==> config.mk <==
export PLATFORM = ihp-sg13g2
export DESIGN_NAME = mem_arr_rd_seq
export DESIGN_NICKNAME = d
export VERILOG_FILES = /design/src/rtl/mem_arr_rd_seq.sv
export SDC_FILE = /design/constraint.sdc
export NUM_CORES = 1
export LEC_CHECK = 0
export BUFFER_PORTS_ARGS = -buffer_cell sg13g2_buf_2
export CAP_MARGIN = 0
export CORE_MARGIN = 20
export CORE_UTILIZATION = 53
export CTS_CLUSTER_DIAMETER = 80
export CTS_CLUSTER_SIZE = 7
export DETAILED_ROUTE_END_ITERATION = 8
export PLACE_DENSITY = 0.79
export SYNTH_ARGS = -nofsm -noshare
export SYNTH_HDL_FRONTEND = slang
export SYNTH_SLANG_ARGS = --single-unit
==> constraint.sdc <==
create_clock -name clk -period 3.6 [get_ports clk]
set_clock_uncertainty 0.15 [all_clocks]
set_input_delay 0.36 -clock clk [delete_from_list [all_inputs] [get_ports clk]]
set_output_delay 0.36 -clock clk [all_outputs]
set_load 0.03 [all_outputs]
==> src/rtl/mem_arr_rd_seq.sv <==
// mem_arr_rd_seq: diagonally skewed read sweep over a per-row SRAM bank array (wavefront order)
//   clk, rst          : clock, asynchronous active-high reset
//   start             : sweep command, sampled only while idle
//   base_addr, len    : first address and entries per row (0 = no-op, saturates to 2^ADDR_WIDTH)
//   stall             : freezes the sweep while running
//   busy, done        : sweep in progress / one-cycle end-of-sweep pulse
//   rd_en, rd_addr    : per-row read enable and address (row i at [i*ADDR_WIDTH +: ADDR_WIDTH])
//   data_valid        : rd_en delayed by the one-cycle bank read latency
module mem_arr_rd_seq #(
    parameter int SYS_ROW    = 16,
    parameter int ADDR_WIDTH = 8
) (
    input  logic                          clk,
    input  logic                          rst,
    input  logic                          start,
    input  logic [ADDR_WIDTH-1:0]         base_addr,
    input  logic [ADDR_WIDTH:0]           len,
    input  logic                          stall,
    output logic                          busy,
    output logic                          done,
    output logic [SYS_ROW-1:0]            rd_en,
    output logic [SYS_ROW*ADDR_WIDTH-1:0] rd_addr,
    output logic [SYS_ROW-1:0]            data_valid
);
    // sweep counter must reach 2^ADDR_WIDTH+SYS_ROW-1 after the final increment
    localparam int TW = $clog2((2 ** ADDR_WIDTH) + SYS_ROW);
    localparam logic [ADDR_WIDTH:0] MAX_LEN = {1'b1, {ADDR_WIDTH{1'b0}}};

    typedef enum logic [1:0] {IDLE, RUN, FLUSH} state_t;

    state_t                          r_state;
    logic [ADDR_WIDTH-1:0]           r_base;
    logic [ADDR_WIDTH:0]             r_len;
    logic [TW-1:0]                   r_t;
    logic [SYS_ROW-1:0]              w_en;
    logic [SYS_ROW*ADDR_WIDTH-1:0]   w_addr;
    logic                            w_last;

    assign w_last = r_t == TW'(r_len) + TW'(SYS_ROW - 2);

    // row i is active for i <= t < i+L and reads base+t-i (mod bank depth)
    for (genvar i = 0; i < SYS_ROW; i++) begin : g_row
        assign w_en[i] = (r_t >= TW'(i)) && ({1'b0, r_t} < (TW+1)'(i) + (TW+1)'(r_len));
        assign w_addr[i*ADDR_WIDTH +: ADDR_WIDTH] = r_base + r_t[ADDR_WIDTH-1:0] - ADDR_WIDTH'(i);
    end

    always_ff @(posedge clk or posedge rst) begin
        if (rst) begin
            r_state    <= IDLE;
            r_base     <= '0;
            r_len      <= '0;
            r_t        <= '0;
            busy       <= 1'b0;
            done       <= 1'b0;
            rd_en      <= '0;
            rd_addr    <= '0;
            data_valid <= '0;
        end else begin
            data_valid <= rd_en;
            done       <= 1'b0;
            case (r_state)
                IDLE: begin
                    busy  <= 1'b0;
                    rd_en <= '0;
                    if (start && len != '0) begin
                        r_base  <= base_addr;
                        r_len   <= len > MAX_LEN ? MAX_LEN : len;
                        r_t     <= '0;
                        r_state <= RUN;
                    end
                end
                RUN: begin
                    busy  <= 1'b1;
                    rd_en <= stall ? '0 : w_en;
                    if (!stall) begin
                        rd_addr <= w_addr;
                        r_t     <= r_t + TW'(1);
                        r_state <= w_last ? FLUSH : RUN;
                    end
                end
                FLUSH: begin
                    busy    <= 1'b1;
                    done    <= 1'b1;
                    rd_en   <= '0;
                    r_state <= IDLE;
                end
                default: r_state <= IDLE;
            endcase
        end
    end
endmodule

## Yosys cells after proc, flatten, opt, wreduce, memory -nomap -nowiden

Cells that the tools add are included.

- Bitwise operators: 1
- Reduce and logical (&&, ||, !) cells: 27
- Equality and inequality tests: 5
- Magnitude comparators: 32
- Add/subtract/negate cells: 33
- Muxes and demuxes: 12

Operator list:

| operator | count |
|---|---|
| < comparator 9 x 10 -> 1 bit | 15 |
| adder 4 x 9 -> 10 bit, first input constant | 8 |
| greater-or-equal comparator 9 x 4 -> 1 bit, second input constant | 8 |
| subtractor 8 x 4 -> 8 bit, second input constant | 8 |
| adder 3 x 9 -> 10 bit, first input constant | 4 |
| greater-or-equal comparator 9 x 3 -> 1 bit, second input constant | 4 |
| one-hot mux 16 bit (2 select lines) | 1 |
| subtractor 8 x 3 -> 8 bit, second input constant | 4 |
| 2-to-1 mux 9 bit | 3 |
| adder 2 x 9 -> 10 bit, first input constant | 2 |
| greater-or-equal comparator 9 x 2 -> 1 bit, second input constant | 2 |
| one-hot mux 9 bit (2 select lines) | 1 |
| logical AND 1 bit | 16 |
| 2-to-1 mux 16 bit | 1 |
| subtractor 8 x 2 -> 8 bit, second input constant | 2 |
| adder 1 x 9 -> 10 bit, first input constant | 1 |
| adder 9 x 1 -> 9 bit, second input constant | 1 |
| adder 9 x 4 -> 9 bit, second input constant | 1 |
| equality test 9 bit | 1 |
| greater-or-equal comparator 9 x 1 -> 1 bit, second input constant | 1 |
| greater-than comparator 9 bit, second input constant | 1 |
| < comparator 9 bit | 1 |
| nonzero test 9 bit | 1 |
| adder 8 bit | 1 |
| 14 further kinds | 22 |

- Flip-flop bits (word level): 190
- Bits of input ports: 21
- Output and inout bits: 162

## Logic depth before layout (Yosys ltp)

Gate-level depths: netlist of run 1.

- Depth after elaboration: 5
- Gate-level depth with buffers: 13
- Gate-level depth less buffers: 9

## Worst setup path after synthesis of run 1

No wires, ideal clock.

- Kind: reg2reg
- From: reg r_base[0]
- To: reg rd_addr[23]
- Clock period less this slack: 1714 ps
- Required time: 3322 ps
- Stages on the path, launching flop included: 14
- Setup time: 128 ps
- Path buffers: 4
- Path slack: 1886 ps
- Arrival time: 1435 ps
- Path through: dfrbpq_1 -> buf_8 -> a22oi_1 -> o21ai_1 -> nand4_1 -> buf_4 -> a21o_1 -> nand3_1 -> buf_8 -> and4_1 -> buf_8 -> nand3_1 -> xnor2_1 -> o21ai_1

- Word-level cells in the longest chain between the ends: 2

RTL lines:

| element | RTL line | source |
|---|---|---|
| start, declared | 32 | `logic [ADDR_WIDTH-1:0] r_base;` |
| start signal, assigned | 66 | `r_base <= base_addr;` |
| adder 8 bit | 44 | `assign w_addr[i*ADDR_WIDTH +: ADDR_WIDTH] = r_base + r_t[ADDR_WIDTH-1:0] - ADDR_WIDTH'(i);` |
| subtractor 8 x 2 -> 8 bit | 44 |  |
| end signal, assigned | 76 | `rd_addr <= w_addr;` |
| end, declared | 22 | `output logic [SYS_ROW*ADDR_WIDTH-1:0] rd_addr,` |

Every way passes these cells.
A chain may end at the register's enable or synchronous reset.

## Worst setup path in the final report of run 1

- From: reg r_t[0]
- To: reg rd_addr[23]

- Word-level cells in the longest chain between the ends: 2

RTL lines:

| element | RTL line | source |
|---|---|---|
| start, declared | 34 | `logic [TW-1:0] r_t;` |
| start signal, assigned | 77 | `r_t <= r_t + TW'(1);` |
| adder 8 bit | 44 |  |
| subtractor 8 x 2 -> 8 bit | 44 |  |

Every way passes these cells.

==> flow_summary_export.csv, run 1 <==
group,metric,value,unit
global_routing,grt_use_total,0.121,
power,seq_power_share,0.307,
drt,top_layer,"Metal5",
final_layout,final_common_cell,"o21ai_1",
synthesis,yosysSeqAreaShare,0.378,
power,combPwrFrac,0.544,
critical_path,critical_path_class,"register to register",
critical_path,cp_cell_sequence,"buf_1 > a22oi_1 > o21ai_1 > nand2b_2 > a21oi_2 > xor2_1 > buf_1 > and4_1 > nand3_1 > xnor2_1 > o21ai_1",
power,power_density,554,nW/µm²
hold_path,hold_class,"input port to register",
timing,setup_tns,0,ns
clock_tree,holdBufCountCts,0,
placement,pre_cts_slack,1.27,ns
hold_path,whs_endpoint,"r_len[3]",
timing,fanout_violations,1,
hold_path,min_from,"len[3]",
critical_path,crit_arrival,2.49,ns
timing,finalMaxSlewViolations,0,
placement,dpl_cell_area,21600,µm²
drt,totalWireLength,51600,µm
job,drv.max_cap_violation_count,0,
die,placementRows,50,
die,start_util,0.549,
final_layout,design_area,23100,µm²
critical_path,crit_path_top_delay_cell,"and4_1",
final_layout,instances_no_fill,1699,
die,n_tap_cell,0,
power,switching_share,0.425,
drt,first_iter_violations,916,
die,die_height,235,µm
power,p_int,7.36,mW
clock_tree,ctsResizeCount,0,
timing,period_needed,2.39,ns
power,leakage,998,nW
critical_path,max_stage_delay,0.32,ns
run_status,status,"complete, but fails checks",
run_status,violations,"max-fanout violations",
synthesis,syn_area,20200,µm²
drt,metal4_length,3570,µm
power,power,12.8,mW
timing,worst_slew_pin_slew,0.472,ns
die,num_io_pins,183,
global_routing,grt_pass1_wl,78000,µm
timing,final_hold_viol_count,0,
synthesis,synthesis.nets,1489,
clock_tree,postCtsSetupRepairBufs,0,
global_routing,grt_antenna_before_repair,0,
final_layout,num-fill-cells,1947,
clock_tree,clkLatencyLatePin,0.38,ns
placement,dp.cells,1646,
timing,max_freq,0.418,GHz
drt,wl_metal2,24700,µm
timing,rsz0062_at_grt,"no",
drt,viasPerCell,6.86,
critical_path,path_max_fanout,8,
placement,io_buffers,182,
final_layout,final_core_util,0.627,
synthesis,ys_ff_latch,156,
final_layout,fin_nets,1718,
clock_tree,cts_buffers,49,
placement,place_congestion,0.559,
clock_tree,cts-root-buf,"buf_8",
die,die_x,235,µm
drt,ant_nets,0,
power,clkPwrFrac,0.149,
final_layout,area_growth,14.2,%
critical_path,r2r-end,"rd_addr[23]",
drt,drc,0,
timing,hold_slack,0.0274,ns
synthesis,avgSynthCellArea,13.8,µm²
synthesis,synthCells,1468,
final_layout,final_cell_mix,"205 x o21ai_1, 184 x nand2_1, 182 x buf_2",
critical_path,cp.required,3.70,ns
clock_tree,htreeDepth,5,
power,peakVddDrop,0.0134,V
hold_path,min_path_cells,3,
timing,relSlewSlack,0.812,
timing,fin_crit_sh,0.664,
power,p_switching,5.43,mW
drt,dr.pass1.iters,5,
global_routing,grt_pass1_vias,10900,
critical_path,start_kind,"register",
critical_path,rr_worst_depth,11,
critical_path,worstSetupEndpointType,"register",
clock_tree,clkSinkCount,156,
synthesis,ys_warn_count,1,
timing,finalSetupViolCount,0,
global_routing,grt_start_max_net_pins,17,
critical_path,reg2reg_from,"r_t[0]",
placement,hpwl,40800,µm
timing,setup_ws,1.21,ns
global_routing,grt_overflow,0,
critical_path,rrSetupSlack,1.21,ns
die,core-area,36800,µm²
final_layout,antennaDiodeCount,0,
drt,avgRoutedWirePerCell,30.4,µm
drt,wl_metal3,23100,µm
clock_tree,cts_max_path_buffers,3,
clock_tree,cts_tree,"built",
synthesis,synth.distinct_cells,37,
synthesis,synth_ff_type,"dfrbpq_1",
clock_tree,clk_pin_slew,0.03,ns
drt,num_vias,11700,
die,fp.dieArea,55400,µm²
final_layout,drive_gt1_frac,0.143,
[synth_stat cells (2+ instances only)]
| cell type | instances | share of area |
|---|---|---|
| a221oi_1 | 35 | 0.025 |
| dfrbpq_1 | 156 | 0.38 |
| buf_8 | 7 | 0.0082 |
| nor3_2 | 2 | 0.0016 |
| nand4_1 | 18 | 0.0097 |
| nand3b_1 | 7 | 0.0044 |
| and2_1 | 30 | 0.013 |
| inv_1 | 30 | 0.0081 |
| buf_2 | 29 | 0.013 |
| and3_1 | 7 | 0.0044 |
| a21o_1 | 35 | 0.022 |
| xor2_1 | 34 | 0.024 |
| nor2_2 | 3 | 0.0016 |
| or3_1 | 5 | 0.0031 |
| xnor2_1 | 87 | 0.062 |
| nand2_1 | 184 | 0.066 |
| nor2_1 | 113 | 0.041 |
| nor3_1 | 28 | 0.013 |
| o21ai_1 | 205 | 0.092 |
| nor2b_1 | 22 | 0.0099 |
| nand3_1 | 43 | 0.019 |
| or2_1 | 27 | 0.012 |
| buf_4 | 16 | 0.011 |
| and4_1 | 4 | 0.0029 |
| mux2_1 | 17 | 0.015 |
| buf_1 | 126 | 0.045 |
| a21oi_2 | 2 | 0.0014 |
| a22oi_1 | 32 | 0.017 |
| nand2b_1 | 38 | 0.017 |
| nor4_1 | 8 | 0.0043 |
| a21oi_1 | 112 | 0.050 |
[per-layer routing]
| metal | global-route usage | up-vias |
|---|---|---|
| Metal2 | 0.305 | 5443 |
| Metal1 | - | 5557 |
| Metal4 | 0.00190 | 24 |
| Metal3 | 0.189 | 626 |
| Metal5 | 0 | - |
[kinds of logic after synthesis]
family	share of synthesized area
flip-flops	0.378
multiplexers	0.0152
AO/OA/AOI/OAI	0.208
XOR/XNOR	0.0868
buffers and inverters	0.0863
AND/OR/NAND/NOR	0.226
[critical path: cells and delay by family (launching register included)]
kind                      cells  cell delay (ns)
AOI/OAI and AO/OA             4             0.50
buffers and inverters         2             0.39
xor gates and xnor gates      2             0.42
and+or+nand+nor               3             0.58
DFF                           1             0.22
[cell type report]
| class | count | area, µm² | share of cell area |
|---|---|---|---|
| flip-flops and latches | 156 | 7640 | 0.331 |
| inverters | 31 | 171 | 0.00738 |
| repair buffers | 356 | 2910 | 0.126 |
| clock buffers | 49 | 1500 | 0.0651 |
| clock inverters | 4 | 21.8 | 0.000943 |
| multi-input cells | 1103 | 10800 | 0.470 |
[power groups by stage]
stage                     registers (mW)  clock network [mW]  logic, mW
after global placement              3.92                   0       6.61
final                               3.93                1.91       6.95
after CTS                           3.93                1.91       6.86
after floorplan                     4.42                   0       4.57
after global routing                4.00                1.99       7.51
after detailed placement            3.94                   0       6.77
[state kept, by name, indices dropped and copies added (netlist names)]
name        count
rd_en          16
r_t             9
rd_addr        94
r_len           9
done            1
busy            1
data_valid     16
r_base          8
r_state         2
[worst max-delay path by stage]
stage / from / to / slack (ns)
floorplan: rst / busy / 0.23
global placement: r_t[2] / rd_addr[71] / 1.31
detailed placement: r_t[0] / rd_addr[31] / 1.27
CTS: r_t[0] / rd_addr[23] / 1.24
global route: r_t[0] / rd_addr[23] / 1.02
finish: r_t[0] / rd_addr[23] / 1.21
Power figures use the tool's default switching activity.
==> inputs of run 2 (changes only) <==
==> constraint.sdc (replaced) <==
create_clock -name clk -period 2.2 [get_ports clk]
set_clock_uncertainty 0.15 [all_clocks]
set_input_delay 0.22 -clock clk [delete_from_list [all_inputs] [get_ports clk]]
set_output_delay 0.22 -clock clk [all_outputs]
set_load 0.03 [all_outputs]
==> run 2 against run 1 <==
Compared with the run above:
- the run still ends with max-fanout violations unresolved
- global-route usage grew 0.40 points
- largest cell class unchanged
- non-clock buffer count is 85 higher
- worst hold slack improved by 0.022 ns
- register-to-register slack got worse by 1.1 ns
- maximum frequency rose by 13%
- clock power up 63%
- critical path depth unchanged
- worst setup slack lost 1.1 ns
- combinational power increased by 68%
- first-iteration DRC count increased by 9.9%
- highest routed layer unchanged
- core utilization is 2.5 points higher
- critical endpoint is now rd_en[8]
- die area stayed put
==> flow_summary_export.csv, run 2 (synthesis results as in run 1) <==
group,metric,value,unit
final_layout,final_common_cell,"buf_2",
final_layout,antennaDiodeCount,0,
die,die_height,235,µm
clock_tree,cts_max_path_buffers,3,
power,power_density,887,nW/µm²
die,num_io_pins,183,
clock_tree,htreeDepth,5,
critical_path,worstSetupEndpointType,"register",
timing,worst_slew_pin_slew,0.358,ns
die,placementRows,50,
drt,dr.pass1.iters,5,
job,drv.max_cap_violation_count,0,
final_layout,largest_register,"rd_addr",
drt,totalWireLength,53800,µm
timing,relSlewSlack,0.857,
run_status,violations,"max-fanout violations",
placement,hpwl,41800,µm
final_layout,largest_reg_flops,94,
global_routing,grt_pass1_vias,11200,
timing,final_hold_viol_count,0,
timing,period_needed,2.12,ns
hold_path,hold_class,"input port to register",
final_layout,reg_top3,"rd_addr (94), data_valid (16), rd_en (16)",
final_layout,final_cell_mix,"212 x buf_2, 205 x o21ai_1, 205 x buf_1",
die,die_x,235,µm
critical_path,cp.required,2.29,ns
final_layout,fin_nets,1803,
drt,ant_nets,0,
die,fp.dieArea,55400,µm²
timing,finalMaxSlewViolations,0,
global_routing,grt_start_max_net_pins,17,
placement,pre_cts_slack,0.121,ns
global_routing,grt_antenna_before_repair,0,
clock_tree,cts_tree,"built",
clock_tree,clkLatencyLatePin,0.38,ns
critical_path,path_max_fanout,7,
run_status,status,"complete, but fails checks",
global_routing,grt_busiest_layer,"Metal2",
clock_tree,cts_buffers,49,
clock_tree,clkSinkCount,156,
timing,finalSetupViolCount,0,
timing,setup_ws,0.0815,ns
timing,fanout_violations,1,
global_routing,grt_pass1_wl,80900,µm
global_routing,gr-usage-metal4,0.00261,
critical_path,max_stage_delay,0.25,ns
global_routing,grt_overflow,0,
critical_path,cp_cell_sequence,"buf_1 > buf_1 > nor2b_1 > or2_1 > o21ai_1 > a221oi_1 > a21oi_1 > a221oi_1 > nor3_1 > o21ai_1 > a22oi_1",
critical_path,critical_path_class,"register to register",
power,peakVddDrop,0.0247,V
power,power,21.3,mW
drt,num_vias,12100,
die,core-area,36800,µm²
final_layout,area_growth,18.8,%
drt,first_iter_violations,1007,
timing,max_freq,0.472,GHz
drt,drc,0,
die,start_util,0.549,
global_routing,metal2_usage,0.324,
drt,avgRoutedWirePerCell,30.2,µm
global_routing,metal3_usage,0.188,
power,leakage,955,nW
timing,fin_crit_sh,0.963,
final_layout,drive_gt1_frac,0.159,
placement,place_congestion,0.527,
critical_path,crit_arrival,2.20,ns
critical_path,start_kind,"register",
timing,rsz0062_at_grt,"yes",
global_routing,grt_use_total,0.125,
placement,io_buffers,182,
critical_path,crit_path_top_delay_cell,"dfrbpq_1",
clock_tree,clk_pin_slew,0.03,ns
clock_tree,cts-root-buf,"buf_8",
drt,viasPerCell,6.78,
die,n_tap_cell,0,
## run 2: power breakdown
group / internal (mW) / switching (mW) / total, mW
Clock: 2.16 / 0.950 / 3.11
Sequential: 5.84 / 0.648 / 6.48
Combinational: 4.29 / 7.44 / 11.7
## run 2: layout make-up
type | instances | area, µm²
clock buffer | 49 | 1500
clock inverter | 4 | 21.8
fill | 1889 | 12800
inverter | 31 | 172
multi-input combinational | 1103 | 10900
sequential | 156 | 7640
timing repair buffer | 441 | 3820
## run 2: worst max-delay path: cells and delay by family (launching register included)
family / cells / cell delay [ns]
buffers and inverters: 2 / 0.36
AO/OA/AOI/OAI: 6 / 0.76
AND/OR/NAND/NOR: 3 / 0.47
flip-flops: 1 / 0.25
## run 2: timing repair
action | CTS | global route
resized for setup | 0 | 14
hold buffers | 20 | 1
setup endpoints to repair | 0 | 19
hold endpoints to repair | 21 | 2
setup buffers | 0 | 12
## run 2: worst paths after layout
path | to | start | slack, ns | cells past startpoint
setup / recovery | rd_en[8] | r_t[3] | 0.08 | 11
max in group asynchronous | rd_addr[108] | rst | 0.91 | 6
hold reg to reg | data_valid[11] | rd_en[11] | 0.07 | 0
hold / removal | r_len[8] | len[8] | 0.05 | 3
min in group asynchronous | rd_addr[97] | rst | 0.37 | 3
setup reg to reg | rd_en[8] | r_t[3] | 0.08 | 11
## run 2: routing by layer
layer / wire length, µm / share of wire / vias up
Metal3: 23200 / 0.43 / 683
Metal5: 125 / 0.0023 / -
Metal4: 3990 / 0.074 / 22
Metal2: 26500 / 0.49 / 5662
Metal1: - / - / 5737
## run 2: per-stage QoR
stage / instances / cell area (µm²) / TNS (ns) / util / hold slack, ns
CTS: 1771 / 23900 / 0 / 0.648 / 0.0190
floorplan: 1468 / 20200 / 0 / - / 0.112
global route: 1784 / 24000 / -0.0541 / 0.652 / 0.0140
finish: 1784 / 24000 / 0 / 0.652 / 0.0494
detailed placement: 1698 / 22000 / 0 / 0.598 / 0.0621
global placement: 1698 / 22000 / 0 / 0.598 / 0.0598
==> inputs of run 3 (changes only) <==
==> constraint.sdc (replaced) <==
create_clock -name clk -period 1.85 [get_ports clk]
set_clock_uncertainty 0.15 [all_clocks]
set_input_delay 0.185 -clock clk [delete_from_list [all_inputs] [get_ports clk]]
set_output_delay 0.185 -clock clk [all_outputs]
set_load 0.03 [all_outputs]
==> run 3 against run 2 <==
Compared with the run above:
- total power is 32% higher
- cell area is 11% higher
- final cell count is 15% higher
- via count is 12% higher
- register-to-register slack worse by 0.23 ns
- the flow finishes with violations (max-fanout violations, negative setup slack)
==> flow_summary_export.csv, run 3 (synthesis results as in run 1) <==
group,metric,value,unit
timing,worst_slew_pin_slew,0.307,ns
critical_path,worstSetupEndpointType,"register",
power,leakage,852,nW
run_status,status,"complete, but fails checks",
timing,finalSetupViolCount,32,
global_routing,grt_antenna_before_repair,0,
final_layout,largest_reg_flops,94,
drt,dr.pass1.iters,5,
timing,rsz0062_at_grt,"yes",
die,die_x,235,µm
clock_tree,clkSinkCount,156,
critical_path,critical_path_class,"register to register",
final_layout,instances_no_fill,2047,
die,start_util,0.549,
drt,wl_metal3,25600,µm
critical_path,cp.required,1.95,ns
timing,fanout_violations,1,
drt,first_iter_violations,1371,
drt,totalWireLength,61700,µm
clock_tree,cts_tree,"built",
final_layout,largest_register,"rd_addr",
drt,top_layer,"Metal5",
placement,dp.cells,1903,
global_routing,grt_pass1_wl,87900,µm
timing,max_freq,0.499,GHz
drt,num_vias,13500,
die,fp.dieArea,55400,µm²
clock_tree,clk_pin_slew,0.03,ns
timing,fin_crit_sh,1.08,
die,placementRows,50,
run_status,violations,"max-fanout violations, negative setup slack",
job,drv.max_cap_violation_count,0,
timing,period_needed,2.00,ns
drt,viasPerCell,6.60,
clock_tree,cts_buffers,49,
hold_path,hold_class,"input port to asynchronous set/reset pin",
placement,io_buffers,182,
drt,drc,0,
critical_path,rrSetupSlack,-0.15,ns
critical_path,crit_arrival,2.10,ns
drt,avgRoutedWirePerCell,30.1,µm
clock_tree,htreeDepth,5,
final_layout,design_area,26700,µm²
global_routing,grt_pass1_vias,12300,
placement,hpwl,44500,µm
global_routing,grt_start_max_net_pins,17,
final_layout,final_common_cell,"buf_1",
placement,dpl_cell_area,23700,µm²
drt,wl_metal2,29400,µm
drt,metal4_length,6610,µm
timing,finalMaxSlewViolations,0,
timing,setup_tns,-1.63,ns
global_routing,grt_use_total,0.136,
power,power,28.2,mW
critical_path,start_kind,"register",
final_layout,final_cell_mix,"393 x buf_1, 248 x buf_2, 205 x o21ai_1",
power,power_density,1050,nW/µm²
final_layout,antennaDiodeCount,0,
timing,setup_ws,-0.152,ns
drt,ant_nets,0,
final_layout,num-fill-cells,1621,
critical_path,path_max_fanout,7,
power,peakVddDrop,0.0305,V
clock_tree,cts-root-buf,"buf_8",
timing,final_hold_viol_count,0,
final_layout,drive_gt1_frac,0.206,
timing,relSlewSlack,0.878,
placement,pre_cts_slack,-0.150,ns
die,n_tap_cell,0,
final_layout,fin_nets,2066,
global_routing,grt_overflow,0,
die,core-area,36800,µm²
die,die_height,235,µm
clock_tree,clkLatencyLatePin,0.39,ns
final_layout,area_growth,32.1,%
clock_tree,cts_max_path_buffers,3,
placement,place_congestion,0.580,
die,num_io_pins,183,
final_layout,reg_top3,"rd_addr (94), data_valid (16), rd_en (16)",
[run 3: cell types whose count changed in the layout (fill, tap and decap cells not counted), moves of 6 or more]
cell / before / now
buf_1: 205 / 393
a21oi_1: 112 / 99
nand2_1: 184 / 178
a21oi_2: 2 / 15
nand2_2: 1 / 7
buf_4: 1 / 19
buf_8: 35 / 59
dfrbpq_2: 1 / 10
dfrbpq_1: 155 / 146
nor2_2: 3 / 14
buf_2: 212 / 248
nor2_1: 113 / 102
[run 3: repair_timing]
action                     4_1_cts  5_1_grt
hold endpoints to repair        18        0
cloned                           0        0
pin swaps                       17       88
hold buffers                    18        0
setup endpoints to repair       51       81
gates resized for setup         23      114
setup buffers                   18       61
[run 3: power breakdown]
group	switching [mW]	internal, mW	total [mW]
logic	10.0	6.72	16.7
clock network	1.19	2.57	3.76
registers	0.749	6.95	7.70
total	12.0	16.2	28.2
[run 3: final cells by class]
type	count	area, µm²	area share
repair buffers	704	6290	0.235
clock buffers	49	1500	0.0563
inverters	31	187	0.00699
clock inverters	4	21.8	0.000814
flip-flops and latches	156	7660	0.287
multi-input cells	1103	11100	0.414
[run 3: worst max-delay path, cell delays in order, from the launching register on]
cell	delay (ns)
dfrbpq_2	0.23
a22oi_1	0.11
o21ai_1	0.13
nand4_1	0.15
buf_2	0.13
o21ai_1	0.13
a21o_1	0.15
a21oi_2	0.06
xnor2_1	0.12
buf_2	0.14
buf_8	0.11
buf_8	0.08
xnor2_1	0.09
o21ai_1	0.10
[run 3: path summary, 6_finish.rpt]
check,start,end,depth (start not counted)
setup / recovery,r_t[1],rd_addr[23],13
hold / removal,rst,r_state[1],3
setup reg to reg,r_t[1],rd_addr[23],13
hold reg to reg,rd_en[4],data_valid[4],0
max in group asynchronous,rst,rd_addr[109],4
min in group clk,rd_en[4],data_valid[4],0
[run 3: per-layer routing]
metal,GRT usage,vias up
Metal1,-,6260
Metal2,0.348,6267
Metal3,0.204,964
Metal4,0.00807,21
Metal5,0,-
[run 3: metrics by stage]
step / util / hold WS (ns)
3_3_place_gp: 0.644 / 0.0616
6_report: 0.726 / 0.0528
4_1_cts: 0.700 / 0.0237
2_1_floorplan: - / 0.112
5_1_grt: 0.726 / 0.0100
3_5_place_dp: 0.644 / 0.0634
